===== config.mk =====
export PLATFORM = ihp-sg13g2
export DESIGN_NAME = pipe_hazard_ctrl
export DESIGN_NICKNAME = d
export VERILOG_FILES = /design/src/rtl/pipe_hazard_ctrl.sv
export SDC_FILE = /design/constraint.sdc
export NUM_CORES = 1
export LEC_CHECK = 0
export ABC_AREA = 1
export BUFFER_PORTS_ARGS = -buffer_cell sg13g2_buf_4
export CORE_AREA = 20 20 83 86
export DETAILED_ROUTE_END_ITERATION = 16
export DIE_AREA = 0 0 103 106
export GPL_ROUTABILITY_DRIVEN = 0
export GPL_TIMING_DRIVEN = 0
export SLEW_MARGIN = 10
export SYNTH_ARGS = -nofsm -noshare
export SYNTH_HDL_FRONTEND = slang
export SYNTH_SLANG_ARGS = --single-unit

===== constraint.sdc =====
create_clock -name clk -period 0.85 [get_ports clk]
set_input_delay 0.17 -clock clk [delete_from_list [all_inputs] [get_ports clk]]
set_output_delay 0.17 -clock clk [all_outputs]
set_load 0.01 [all_outputs]

===== src/rtl/pipe_hazard_ctrl.sv =====
// Hazard sequencer for the 5-stage pipe: load-use stalls, branch flushes, memory waits.
// Define PERF_CNT_EN to add saturating stall_cnt/flush_cnt performance counters.
module pipe_hazard_ctrl #(
  parameter int REG_W           = 5,
  parameter int LU_STALL_CYCLES = 1,
  parameter int FLUSH_CYCLES    = 1,
  parameter int CNT_W           = 16
) (
  input  logic             clk,
  input  logic             rst,
  input  logic [REG_W-1:0] id_rs,
  input  logic [REG_W-1:0] id_rt,
  input  logic             id_uses_rt,
  input  logic             ex_mem_read,
  input  logic [REG_W-1:0] ex_rt,
  input  logic             branch_taken,
  input  logic             mem_busy,
  output logic             pc_we,
  output logic             ifid_we,
  output logic             ifid_flush,
  output logic             idex_bubble,
  output logic             pipe_hold,
  output logic [1:0]       state
`ifdef PERF_CNT_EN
  ,
  output logic [CNT_W-1:0] stall_cnt,
  output logic [CNT_W-1:0] flush_cnt
`endif
);

  localparam int MAXC = (LU_STALL_CYCLES > FLUSH_CYCLES) ?
                        LU_STALL_CYCLES : FLUSH_CYCLES;
  localparam int CW   = (MAXC > 1) ? $clog2(MAXC + 1) : 1;

  typedef enum logic [1:0] {
    RUN      = 2'd0,
    LU_STALL = 2'd1,
    FLUSH    = 2'd2,
    MEM_WAIT = 2'd3
  } st_e;

  st_e           st, st_nx;
  logic [CW-1:0] cnt, cnt_nx;
  logic          lu;
  logic          lu_bub;

  assign lu = ex_mem_read && (ex_rt != '0) &&
              ((ex_rt == id_rs) || (id_uses_rt && (ex_rt == id_rt)));

  assign state = st;

  always_comb begin
    pc_we       = 1'b1;
    ifid_we     = 1'b1;
    ifid_flush  = 1'b0;
    idex_bubble = 1'b0;
    pipe_hold   = 1'b0;
    lu_bub      = 1'b0;
    st_nx       = st;
    cnt_nx      = cnt;
    if (mem_busy) begin
      pc_we     = 1'b0;
      ifid_we   = 1'b0;
      pipe_hold = 1'b1;
      st_nx     = MEM_WAIT;
      cnt_nx    = '0;
    end else if (branch_taken) begin
      // A taken branch also abandons any load-use stall in progress
      ifid_flush  = 1'b1;
      idex_bubble = 1'b1;
      if (FLUSH_CYCLES > 1) begin
        st_nx  = FLUSH;
        cnt_nx = CW'(FLUSH_CYCLES - 1);
      end else begin
        st_nx  = RUN;
        cnt_nx = '0;
      end
    end else begin
      unique case (st)
        LU_STALL: begin
          pc_we       = 1'b0;
          ifid_we     = 1'b0;
          idex_bubble = 1'b1;
          lu_bub      = 1'b1;
          if (cnt == CW'(1)) begin
            st_nx  = RUN;
            cnt_nx = '0;
          end else begin
            cnt_nx = cnt - CW'(1);
          end
        end
        FLUSH: begin
          ifid_flush  = 1'b1;
          idex_bubble = 1'b1;
          if (cnt == CW'(1)) begin
            st_nx  = RUN;
            cnt_nx = '0;
          end else begin
            cnt_nx = cnt - CW'(1);
          end
        end
        default: begin
          // RUN, and MEM_WAIT once memory is ready again
          st_nx  = RUN;
          cnt_nx = '0;
          if (lu) begin
            pc_we       = 1'b0;
            ifid_we     = 1'b0;
            idex_bubble = 1'b1;
            lu_bub      = 1'b1;
            if (LU_STALL_CYCLES > 1) begin
              st_nx  = LU_STALL;
              cnt_nx = CW'(LU_STALL_CYCLES - 1);
            end
          end
        end
      endcase
    end
    if (rst) begin
      pc_we       = 1'b0;
      ifid_we     = 1'b0;
      ifid_flush  = 1'b1;
      idex_bubble = 1'b1;
      pipe_hold   = 1'b0;
      lu_bub      = 1'b0;
    end
  end

  always_ff @(posedge clk) begin
    if (rst) begin
      st  <= RUN;
      cnt <= '0;
    end else begin
      st  <= st_nx;
      cnt <= cnt_nx;
    end
  end

`ifdef PERF_CNT_EN
  always_ff @(posedge clk) begin
    if (rst) begin
      stall_cnt <= '0;
      flush_cnt <= '0;
    end else begin
      if (lu_bub && !(&stall_cnt))
        stall_cnt <= stall_cnt + CNT_W'(1);
      if (ifid_flush && !(&flush_cnt))
        flush_cnt <= flush_cnt + CNT_W'(1);
    end
  end
`else
  logic unused_ok;
  assign unused_ok = lu_bub;
`endif

endmodule


# Word level (Yosys, flattened, before mapping)
# Cells that the tools add are included.
[totals]
regBits = 3
input_bits = 21
out_inout_bits = 7
elab_cells = 36
[op_classes]
add_sub_neg = 1
eq_ne = 5
n_mux = 20
bitwise_logic = 1
n_reduce_logical = 7
[ops]
columns = ["operator", "count"]
rows = [
  ["$mux 1", 15],
  ["$eq 5x5->1", 2],
  ["$mux 2", 4],
  ["$reduce_bool 5->1", 1],
  ["$reduce_or 5->1", 1],
  ["$ne 4x1->1 const B", 1],
  ["$logic_and 1x1->1", 3],
  ["$eq 2x1->1 const B", 1],
  ["$eq 2x2->1 const B", 1],
  ["$pmux 1 s2", 1],
  ["$reduce_or 2->1", 1],
  ["$logic_or 1x1->1", 1],
  ["$not 1->1", 1],
  ["$sub 1x1->1 const B", 1],
]

# Depth between registers and ports, before layout
# Gate-level depths: netlist of the first run.
[depth]
depth_word = 9
ltp_mapped = 10
mapped_depth_nobuf = 9

# Least setup slack after synthesis of the first run
# No wires, ideal clock.
[synth_path]
path_kind = "in2out"
from = "in ex_rt[4]"
to = "out pc_we"
t_arrival_ns = 0.688
required_time_ns = 0.680
setup_slack_ns = -0.008
stages = 8
n_path_buf = 1
path_cell_list = "inv_2 > nand2_1 > nor4_1 > nor2b_1 > nand2_2 > nor2b_2 > nor2b_1 > buf_1"
[synth_between]
elab_chain_len = 9
elab_cells_between_ends = 12
cone_classes = "eq/ne: 2; mux: 5; reduce/logical: 5"
[synth_rtl]
columns = ["element", "line_no", "source"]
rows = [
  ["start: declaration", "15", "input logic [REG_W-1:0] ex_rt,"],
  ["$eq 5x5->1", "48", "((ex_rt == id_rs) || (id_uses_rt && (ex_rt == id_rt)));"],
  ["$logic_and 1x1->1", "48", ""],
  ["$logic_or 1x1->1", "48", ""],
  ["$logic_and 1x1->1 *", "47", "assign lu = ex_mem_read && (ex_rt != '0) &&"],
  ["$mux 1 *", "n/a", ""],
  ["$pmux 1 s2 *", "n/a", ""],
  ["$mux 1 * (3 in series)", "n/a", ""],
  ["end: declaration", "18", "output logic pc_we,"],
]
# Every way passes the cells marked *; elsewhere a longest branch is shown, timed or not.

# Worst setup path after layout of the first run
[layout_path]
from = "in ex_rt[3]"
to = "out pc_we"
[layout_between]
elab_chain_len = 9
elab_cells_between_ends = 12
cone_classes = "eq/ne: 2; mux: 5; reduce/logical: 5"
[layout_rtl]
columns = ["element", "line_no", "source"]
rows = [
  ["$eq 5x5->1", "48", ""],
  ["$logic_and 1x1->1", "48", ""],
  ["$logic_or 1x1->1", "48", ""],
  ["$logic_and 1x1->1 *", "47", ""],
  ["$mux 1 *", "106", "if (lu) begin"],
  ["$pmux 1 s2 *", "79", "unique case (st)"],
  ["$mux 1 *", "67", "end else if (branch_taken) begin"],
  ["$mux 1 *", "61", "if (mem_busy) begin"],
  ["$mux 1 *", "119", "if (rst) begin"],
]
# Marked as above.

==> results of run 1 <==
[metrics by stage]
stage               utilization, %  hold slack (ns)  power, W
floorplan                        -            0.240  0.000124
global placement              22.7            0.331  0.000211
detailed placement            22.7            0.332  0.000214
CTS                           25.2            0.342  0.000236
global route                  26.6            0.353  0.000263
finish                        26.6            0.340  0.000249
[worst min-delay path by stage]
| stage | endpoint | slack (ns) |
|---|---|---|
| after floorplan | state[0]$_SDFF_PP0_ | 0.24 |
| after global placement | state[0]$_SDFF_PP0_ | 0.33 |
| after detailed placement | state[0]$_SDFF_PP0_ | 0.33 |
| after CTS | state[0]$_SDFF_PP0_ | 0.34 |
| after global routing | state[0]$_SDFF_PP0_ | 0.35 |
| final | state[0]$_SDFF_PP0_ | 0.34 |
[power groups by stage]
stage               Sequential (W)  Clock, W  Combinational (W)
global placement         0.0000670         0           0.000144
global route             0.0000672         0           0.000195
floorplan                0.0000675         0          0.0000564
detailed placement       0.0000671         0           0.000147
CTS                      0.0000671         0           0.000169
[per-layer routing]
metal | track usage, % | vias up | share of wire, %
Metal1 | - | 192 | -
Metal2 | 4.55 | 123 | 49
Metal3 | 3.72 | 0 | 51
Metal4 | 0 | 0 | 0
Metal5 | 0 | - | 0
[cell families after synthesis]
logic type | share of synthesized area, %
compound gates | 1.96
xor+xnor | 22.0
buf+inv | 9.80
flops | 10.6
other cells | 1.57
simple gates | 54.1
[critical path: stages]
cell and delay (ns):
buf_8 0.05, inv_1 0.03, nand2_1 0.04, nand2_2 0.05
nor2_2 0.04, nand3_1 0.10, nand2_2 0.05, nand2_2 0.06
nor2b_2 0.06, nor2b_2 0.04, buf_2 0.08, buf_8 0.07
[cell type report]
class / instances / area (um2) / area share (%)
tie: 1 / 7.26 / 0.723
inverter: 5 / 39.9 / 3.98
buffer: 2 / 16.3 / 1.63
multi-input combinational: 37 / 399 / 39.8
sequential: 1 / 49.0 / 4.88
timing repair buffer: 29 / 492 / 49.0
[timing repair]
action,4_1_cts,5_1_grt
setup buffers,1,1
pin swaps,7,9
hold endpoints to repair,0,0
gates resized for setup,12,9
hold buffers,0,0
setup endpoints to repair,3,3
[layout by cell type (no fill, tap or decap)]
master,instances
buf_4,20
nand2_2,8
buf_8,6
nor2_1,4
xor2_1,4
nand2_1,4
nor2_2,4
nor2b_1,3
xnor2_1,3
nor2b_2,3
buf_1,3
inv_4,2
inv_1,2
nand2b_1,1
inv_2,1
nand3_1,1
nor4_1,1
a21oi_2,1
buf_2,1
buf_16,1
dfrbpq_1,1
tiehi,1
==> metrics.md, run 1 <==
| Metric | Value |
|---|---|
| Status | finished with violations |
| Failing checks | negative setup slack |
| First-pass GRT wire length | 2490 um |
| Syn-to-layout area delta | 117% |
| Syn nets | 67 |
| Flop pwr share | 27.0% |
| Non-Filler Instances | 75 |
| Rows | 16 |
| Initial Utilization | 12.3% |
| Post-synth top area cell | nand2_1 |
| Core Region | 0.00377 mm2 |
| Psw | 0.0000618 W |
| I/O Buffers | 27 |
| I/O pin count | 28 |
| Total GRT Usage | 2.04% |
| Worst Hold Launch | rst |
| Die height | 106 um |
| Worst slack, placed | -0.186 ns |
| Antenna cells | 0 |
| Largest net degree at the start of global routing | 5 |
| Final hold vios | 0 |
| Internal | 0.000187 W |
| Placed Instances | 73 |
| Max FO, Critical Path | 4 |
| Worst EP arrival | 0.84 ns |
| Critical Path Start Type | input pin |
| Final setup vio count | 3 |
| Number of routed nets with antenna violations | 0 |
| Reg clk slew, reported paths | 0 ns |
| Vias in the first global route | 377 |
| Drt first pass iters | 2 |
| Hold Path Depth | 2 |
| Crit path required time | 0.68 ns |
| Vias/cell | 4.20 |
| Synth Cell Area | 463 um2 |
| Sequential area share after synthesis | 10.6% |
| GR Overflow Total | 0 |
| Final WS setup | -0.158 ns |
| Die footprint | 0.0109 mm2 |
| Cell area after placement | 858 um2 |
| Mean Syn Cell Area | 10.1 um2 |
| Prevailing post-synth register cell | dfrbpq_1 |
| Wire per inst | 22.5 um |
| Comb. pwr | 0.000181 W |
| WL Metal4 | 0 um |
| HPWL Detailed | 1470 um |
| Synth area leaders | nand2_1 (13%), nor2_1 (13%), xor2_1 (13%) |
| Seq pwr | 0.0000671 W |
| Drt initial violations | 21 |
| Final nets | 98 |
| Total leakage power | 183 nW |
| Max-slew headroom | 94.9% |
| Finished Cell Area | 0.00100 mm2 |
| CP Class | in -> out |
| Initial antenna violation count | 0 |
| Max-fanout violation count | 0 |
| Synth cell count leaders | nand2_1 (8), nor2_1 (8), nand2_2 (4), nor2b_1 (4), xor2_1 (4) |
| Synth Instances | 46 |
| Fin crit period | 1.01 ns |
| Synth unique cells | 16 |
| Post-route DRC | 0 |
| Synthesis-stage register bit count | 1 |
| Worst-margin pin slew | 0.128 ns |
| Worst Setup End Kind | primary output |
| Die Span X | 103 um |
| Max FFs per register | 1 |
| Share of cells above drive strength 1 | 62.7% |
| Switching part of the total | 24.9% |
| Max-cap violation count | 0 |
| Ys Warns | 1 |
| Period utilisation layout | 119% |
| Filler cell count in the final layout | 269 |
| Crit. Startpoint | ex_rt[3] |
| Area share of the largest cell type after synthesis | 12.5% |
| Combinational power share | 73.0% |
| Max-slew violations | 0 |
| Top power group | combinational logic |
| Tap Cells | 0 |
| RSZ-0062 raised after global routing | yes |
| Metal3 Routed Length | 857 um |
| Post-Route Setup TNS | -0.465 ns |
| Wirelength, routed | 1690 um |
| WL Metal2 | 831 um |
| F_max | 992 MHz |
| Hold Crit Class | in -> reg |
| DR vias | 315 |
| Pwr Density | 248 mW/mm2 |
| CP endpoint | pc_we |
| Maximum VDD drop | 0.000924 V |
No activity file was read; power rests on OpenSTA's default activity.
==> inputs of run 2 (changes only) <==
--- a/config.mk
+++ b/config.mk
@@ -5,7 +5,7 @@
 export SDC_FILE = /design/constraint.sdc
 export NUM_CORES = 1
 export LEC_CHECK = 0
-export ABC_AREA = 1
+export ABC_AREA = 0
 export BUFFER_PORTS_ARGS = -buffer_cell sg13g2_buf_4
 export CORE_AREA = 20 20 83 86
 export DETAILED_ROUTE_END_ITERATION = 16
==> run 2 against run 1 <==
Compared with the run above:
- the run still ends with negative setup slack unresolved
- sequential power barely moved
- global-route usage fell by 0.13 points
- first-iteration DRC count fell by 76%
- critical path depth fell by 4
- fmax fell by 8.8%
- die area did not move
- synthesized area fell by 19%
- flip-flop and latch count did not move
- combinational power fell by 13%
- total power fell by 9.4%
- via count fell by 12%
- wire length fell by 8.6%
- critical path type unchanged
- largest cell class unchanged
==> metrics.md, run 2 <==
| Metric | Value |
|---|---|
| Status | finished with violations |
| Failing checks | negative setup slack |
| Wire per inst | 26.2 um (+16%) |
| Max FFs per register | 1 (unchanged) |
| Die footprint | 0.0109 mm2 (unchanged) |
| Max-slew violations | 0 (unchanged) |
| Largest net degree at the start of global routing | 5 (unchanged) |
| GR Overflow Total | 0 (unchanged) |
| Final WS setup | -0.255 ns (-0.0972 ns) |
| Mean Syn Cell Area | 12.9 um2 (+28%) |
| Max-fanout violation count | 0 (unchanged) |
| CP Class | in -> out |
| Worst Setup End Kind | primary output |
| Psw | 0.0000506 W (-18%) |
| Maximum VDD drop | 0.000721 V (-22%) |
| Comb. pwr | 0.000158 W (-13%) |
| Syn nets | 50 (-25%) |
| Crit path required time | 0.68 ns (about the same) |
| Worst EP arrival | 0.94 ns (+0.10 ns) |
| Worst slack, placed | -0.270 ns (-0.0834 ns) |
| Max FO, Critical Path | 3 (-1) |
| Reg clk slew, reported paths | 0 ns (unchanged) |
| Crit. Startpoint | ex_rt[3] |
| Die height | 106 um (unchanged) |
| Initial Utilization | 9.90% (-2.4 points) |
| Total GRT Usage | 1.92% (-0.13 points) |
| CP peak stage delay | 0.15 ns (+0.05 ns) |
| Drt initial violations | 5 (-76%) |
| Rows | 16 (unchanged) |
| Prevailing post-synth register cell | dfrbpq_1 |
| Flop pwr share | 29.8% (+2.8 points) |
| CP Cell Sequence | buf_16 -> xor2_1 -> nor4_2 -> a22oi_1 -> buf_1 -> nor3_2 -> or2_1 -> buf_8 |
| Tap Cells | 0 (unchanged) |
| Post-route DRC | 0 (unchanged) |
| Synth area leaders | xor2_1 (35%), dfrbpq_1 (13%), nor3_1 (7.3%) |
| Hold Path Depth | 2 (unchanged) |
| Internal | 0.000175 W (-6.5%) |
| Max-cap violation count | 0 (unchanged) |
| Die Span X | 103 um (unchanged) |
| Post-synth top area cell | xor2_1 |
| Pwr Density | 251 mW/mm2 (+1.2%) |
| Initial antenna violation count | 0 (unchanged) |
| Fin crit period | 1.11 ns (+0.0972 ns) |
| Share of cells above drive strength 1 | 54.2% (-8.4 points) |
| Synth unique cells | 16 (unchanged) |
| Period utilisation layout | 130% (+11 points) |
| Combinational power share | 70.2% (-2.8 points) |
| Synth Instances | 29 (-37%) |
| Critical Path Start Type | input pin |
| First-pass GRT wire length | 2260 um (-9.3%) |
| Placed Instances | 56 (-23%) |
| Worst-margin pin slew | 0.153 ns (+0.0248 ns) |
| RSZ-0062 raised after global routing | yes |
| Final setup vio count | 3 (unchanged) |
| Final hold vios | 0 (unchanged) |
| Synth Cell Area | 374 um2 (-19%) |
| Drt first pass iters | 2 (unchanged) |
| Seq pwr | 0.0000671 W (about the same) |
| Filler cell count in the final layout | 263 (-2.2%) |
| Core Region | 0.00377 mm2 (unchanged) |
| Design Power | 0.000225 W (-9.4%) |
| Area share of the largest cell type after synthesis | 35.0% (+22 points) |
| Synth cell count leaders | xor2_1 (9), nor2_1 (3), nor3_1 (3) |
| Ys Warns | 1 (unchanged) |
| F_max | 905 MHz (-8.8%) |
| Max-slew headroom | 93.9% (-0.99 points) |
| Commonest non-fill, non-tap cell in the layout | buf_4 |
| Top power group | combinational logic |
| Hold Crit Class | in -> reg |
| Antenna cells | 0 (unchanged) |
| Worst Hold Launch | rst |
| Most frequent cells in the layout | buf_4 (22), xor2_1 (9), buf_1 (5), nor3_2 (4) |
| Syn-to-layout area delta | 140% |
| Hold Path Sink | state[0]$_SDFF_PP0_ |
| Most numerous cell in the Yosys netlist | xor2_1 |
| Vias/cell | 4.69 (+12%) |
| Total leakage power | 189 nW (+3.8%) |
| Switching part of the total | 22.5% (-2.4 points) |
| Synthesis-stage register bit count | 1 (unchanged) |
| DR vias | 277 (-12%) |
| Final nets | 82 (-16%) |
| Number of routed nets with antenna violations | 0 (unchanged) |
| Vias in the first global route | 324 (-14%) |
| I/O Buffers | 27 (unchanged) |
| Non-Filler Instances | 59 (-21%) |
| Hold Buf Count CTS | 0 (unchanged) |
| Crit-path slowest cell | nor4_2 |
| HPWL Detailed | 1400 um (-5.2%) |
| I/O pin count | 28 (unchanged) |
| Wirelength, routed | 1540 um (-8.6%) |
| Sequential area share after synthesis | 13.1% (+2.5 points) |
-- run 2: cell count changes in the layout (fill, tap and decap cells not counted), sizes merged, moves of 2 or more --
cell,previous run,this run
nor3,0,4
nor2,8,3
nor2b,6,0
nand2,12,0
xnor2,3,1
inv,5,1
xor2,4,9
-- run 2: how the worst max path moves through the flow --
stage / slack [ns] / to
finish: -0.26 / idex_bubble
global route: -0.34 / pc_we
CTS: -0.26 / idex_bubble
detailed placement: -0.27 / idex_bubble
global placement: -0.25 / pc_we
floorplan: -0.07 / pc_we
-- run 2: kinds of logic (layout without fill, tap and decap cells) --
| kind of cell | after synthesis | after routing | synth area share [%] |
|---|---|---|---|
| compound gates | 3 | 3 | 8.73 |
| xor+xnor | 10 | 10 | 38.8 |
| buf+inv | 3 | 33 | 5.34 |
| flops | 1 | 1 | 13.1 |
| other cells | 1 | 1 | 1.94 |
| simple gates | 11 | 11 | 32.0 |
-- run 2: stage by stage --
step,hold slack [ns],utilization [%],cell area (um2),TNS [ns]
after global routing,0.349,23.8,898,-0.946
after global placement,0.331,20.7,780,-0.673
after CTS,0.332,22.7,858,-0.713
after detailed placement,0.331,20.7,780,-0.728
final,0.340,23.8,898,-0.682
after floorplan,0.235,-,388,-0.105
-- run 2: layout make-up --
cell class,count,area (um2),area share [%]
inverters,1,5.44,0.606
plain buffers,2,14.5,1.62
repair buffers,30,503,56.0
multi-input cells,24,319,35.6
tie cells,1,7.26,0.808
flip-flops and latches,1,49.0,5.45
-- run 2: routing by layer --
metal | vias up | wire length (um) | track usage (%)
Metal2 | 122 | 538 | 3.03
Metal4 | 0 | 0 | 0
Metal1 | 155 | - | -
Metal3 | 0 | 1000 | 4.38
Metal5 | - | 0 | 0
-- run 2: critical path, delay by kind of cell --
kind,cells,cell delay (ns)
AOI/OAI and AO/OA,1,0.12
xor gates and xnor gates,1,0.11
and+or+nand+nor,3,0.31
buffers and inverters,3,0.24
-- run 2: power groups by stage --
stage	sequential (W)	combinational, W	clock, W
2_1_floorplan	0.0000675	0.0000465	0
3_3_place_gp	0.0000671	0.000133	0
3_5_place_dp	0.0000671	0.000135	0
4_1_cts	0.0000671	0.000153	0
5_1_grt	0.0000673	0.000169	0
-- run 2: repair_timing --
action                     4_1_cts  5_1_grt
setup endpoints to repair        3        3
gates cloned                     0        0
setup buffers                    1        2
resized for setup                5        3
pin swaps                        7        9
==> inputs of run 3 (changes only) <==
--- a/config.mk
+++ b/config.mk
@@ -5,7 +5,7 @@
 export SDC_FILE = /design/constraint.sdc
 export NUM_CORES = 1
 export LEC_CHECK = 0
-export ABC_AREA = 0
+export ABC_AREA = 1
 export BUFFER_PORTS_ARGS = -buffer_cell sg13g2_buf_4
 export CORE_AREA = 20 20 83 86
 export DETAILED_ROUTE_END_ITERATION = 16
==> constraint.sdc (replaced) <==
create_clock -name clk -period 0.94 [get_ports clk]
set_input_delay 0.188 -clock clk [delete_from_list [all_inputs] [get_ports clk]]
set_output_delay 0.188 -clock clk [all_outputs]
set_load 0.01 [all_outputs]
==> run 3 against run 2 <==
Compared with the run above:
- largest power group unchanged
- critical path depth increased by 3
- sequential power decreased by 9.7%
- the flow still finishes with violations (negative setup slack)
- wire length increased by 8.2%
- critical endpoint is now pc_we
- cell count increased by 27%
- global-route usage increased by 0.14 points
- via count increased by 14%
- first-iteration DRC count increased by 20%
- die area unchanged
- utilization increased by 4.4 points
- total power increased by 4.7%
- worst setup slack improved by 0.14 ns
==> metrics.md, run 3 (synthesis results as in run 1) <==
| Metric | Value |
|---|---|
| Filler cell count in the final layout | 264 (+0.38%) |
| Vias in the first global route | 353 (+9.0%) |
| Crit. Startpoint | ex_rt[3] |
| Final WS setup | -0.118 ns (+0.137 ns) |
| Psw | 0.0000547 W (+8.0%) |
| Die height | 106 um (unchanged) |
| I/O Buffers | 27 (unchanged) |
| Wire per inst | 22.3 um (-15%) |
| Max-slew headroom | 94.7% (+0.86 points) |
| Internal | 0.000181 W (+3.8%) |
| Cell area after placement | 855 um2 (+9.5%) |
| HPWL Detailed | 1520 um (+8.5%) |
| Die footprint | 0.0109 mm2 (unchanged) |
| Hold Path Depth | 2 (unchanged) |
| I/O pin count | 28 (unchanged) |
| Flop pwr share | 25.7% (-4.1 points) |
| Worst-margin pin slew | 0.132 ns (-0.0215 ns) |
| Switching part of the total | 23.2% (+0.70 points) |
| Pwr Density | 222 mW/mm2 (-12%) |
| Max FO, Critical Path | 4 (+1) |
| Worst EP arrival | 0.87 ns (-0.07 ns) |
| Syn-to-layout area delta | 130% |
| Placed Instances | 73 (+30%) |
| Die Span X | 103 um (unchanged) |
| Wirelength, routed | 1670 um (+8.2%) |
| Non-Filler Instances | 75 (+27%) |
| Comb. pwr | 0.000175 W (+11%) |
| Hold Crit Class | in -> reg |
| Drt initial violations | 6 (+1) |
| Reg clk slew, reported paths | 0 ns (unchanged) |
| Maximum VDD drop | 0.000791 V (+9.6%) |
| Initial antenna violation count | 0 (unchanged) |
| Largest net degree at the start of global routing | 5 (unchanged) |
| Critical Path Start Type | input pin |
| CP Class | in -> out |
| Seq pwr | 0.0000606 W (-9.7%) |
| Initial Utilization | 12.3% (+2.4 points) |
| First-pass GRT wire length | 2450 um (+8.3%) |
| Combinational power share | 74.2% (+4.0 points) |
| Final hold vios | 0 (unchanged) |
| Total GRT Usage | 2.06% (+0.14 points) |
| Multi-input gate area | 392 um2 (+23%) |
| RSZ-0062 raised after global routing | yes |
| Tap Cells | 0 (unchanged) |
| Max FFs per register | 1 (unchanged) |
| Number of routed nets with antenna violations | 0 (unchanged) |
| Worst Hold Launch | rst |
| Hold Buf Count CTS | 0 (unchanged) |
| Most frequent cells in the layout | buf_4 (19), nand2_2 (7), buf_8 (6), nor2_1 (5), nand2_1 (5) |
| Fin crit period | 1.06 ns |
| Worst slack, placed | -0.153 ns (+0.117 ns) |
| F_max | 945 MHz |
| Post-route DRC | 0 (unchanged) |
| Worst Setup End Kind | primary output |
| Finished Cell Area | 0.00106 mm2 (+18%) |
| Total leakage power | 181 nW (-4.4%) |
| Max-fanout violation count | 0 (unchanged) |
| Core Region | 0.00377 mm2 (unchanged) |
| Failing checks | negative setup slack |
| Vias/cell | 4.21 (-10%) |
| Period utilisation layout | 113% |
| Commonest non-fill, non-tap cell in the layout | buf_4 |
| Top power group | combinational logic |
| Final nets | 98 (+20%) |
| Rows | 16 (unchanged) |
| Drt first pass iters | 3 (+1) |
| DR vias | 316 (+14%) |
| Antenna cells | 0 (unchanged) |
| Share of cells above drive strength 1 | 62.7% (+8.4 points) |
| Status | finished with violations |
| Max-slew violations | 0 (unchanged) |
| Storage cell area | 49.0 um2 (unchanged) |
| Crit path required time | 0.75 ns (+0.07 ns) |
| Final setup vio count | 3 (unchanged) |
| GR Overflow Total | 0 (unchanged) |
| CP endpoint | pc_we |
| Max-cap violation count | 0 (unchanged) |
## run 3: cell count changes in the layout (fill, tap and decap cells not counted), sizes merged, moves of 4 or more
| cell | delta |
|---|---|
| inv | +4 |
| nand2 | +12 |
| nor2 | +5 |
| nor2b | +6 |
| nor3 | -4 |
| xor2 | -5 |
## run 3: power groups by stage
stage / clock (W) / sequential (W) / combinational, W
after detailed placement: 0 / 0.0000607 / 0.000132
after global placement: 0 / 0.0000606 / 0.000130
after global routing: 0 / 0.0000607 / 0.000189
after CTS: 0 / 0.0000607 / 0.000159
after floorplan: 0 / 0.0000610 / 0.0000502
## run 3: worst max-delay path, cell delays in order
cell and delay (ns):
buf_16 0.06, xnor2_1 0.08, nand2_1 0.08, nor2b_2 0.06, nand2_2 0.05, nand2_2 0.04
nand2_2 0.06, nor2b_2 0.06, nor2b_2 0.04, buf_2 0.08, buf_8 0.07
## run 3: what timing repair did
item / in CTS / in global routing
resized for setup: 16 / 8
endpoints found under the setup margin: 3 / 3
setup buffers: 2 / 0
pin swaps: 12 / 7
## run 3: area by class of cell
class | instances | share of cell area (%)
Multi-Input combinational cell | 37 | 36.9
Buffer | 2 | 1.54
Tie cell | 1 | 0.683
Sequential cell | 1 | 4.61
Timing Repair Buffer | 29 | 52.9
Inverter | 5 | 3.41
## run 3: per-layer routing
metal / part of all wire [%] / wire length [um] / global-route usage, % / vias to the layer above
Metal4: 0 / 0 / 0 / 0
Metal3: 39 / 659 / 2.90 / 0
Metal1: - / - / - / 193
Metal2: 60 / 1010 / 5.79 / 123
Metal5: 0 / 0 / 0 / -
## run 3: worst min path at each step
stage,end,slack [ns]
5_1_grt,state[0]$_SDFF_PP0_,0.37
3_5_place_dp,state[0]$_SDFF_PP0_,0.35
2_1_floorplan,state[0]$_SDFF_PP0_,0.26
3_3_place_gp,state[0]$_SDFF_PP0_,0.35
6_report,state[0]$_SDFF_PP0_,0.36
4_1_cts,state[0]$_SDFF_PP0_,0.36
## run 3: stage by stage
step / power [W] / utilization (%) / TNS (ns) / hold slack [ns]
after CTS: 0.000219 / 26.1 / -0.377 / 0.362
after floorplan: 0.000111 / - / 0 / 0.258
after global routing: 0.000250 / 28.2 / -0.558 / 0.372
after detailed placement: 0.000193 / 22.6 / -0.341 / 0.354
final: 0.000236 / 28.2 / -0.343 / 0.360
after global placement: 0.000190 / 22.6 / -0.282 / 0.354
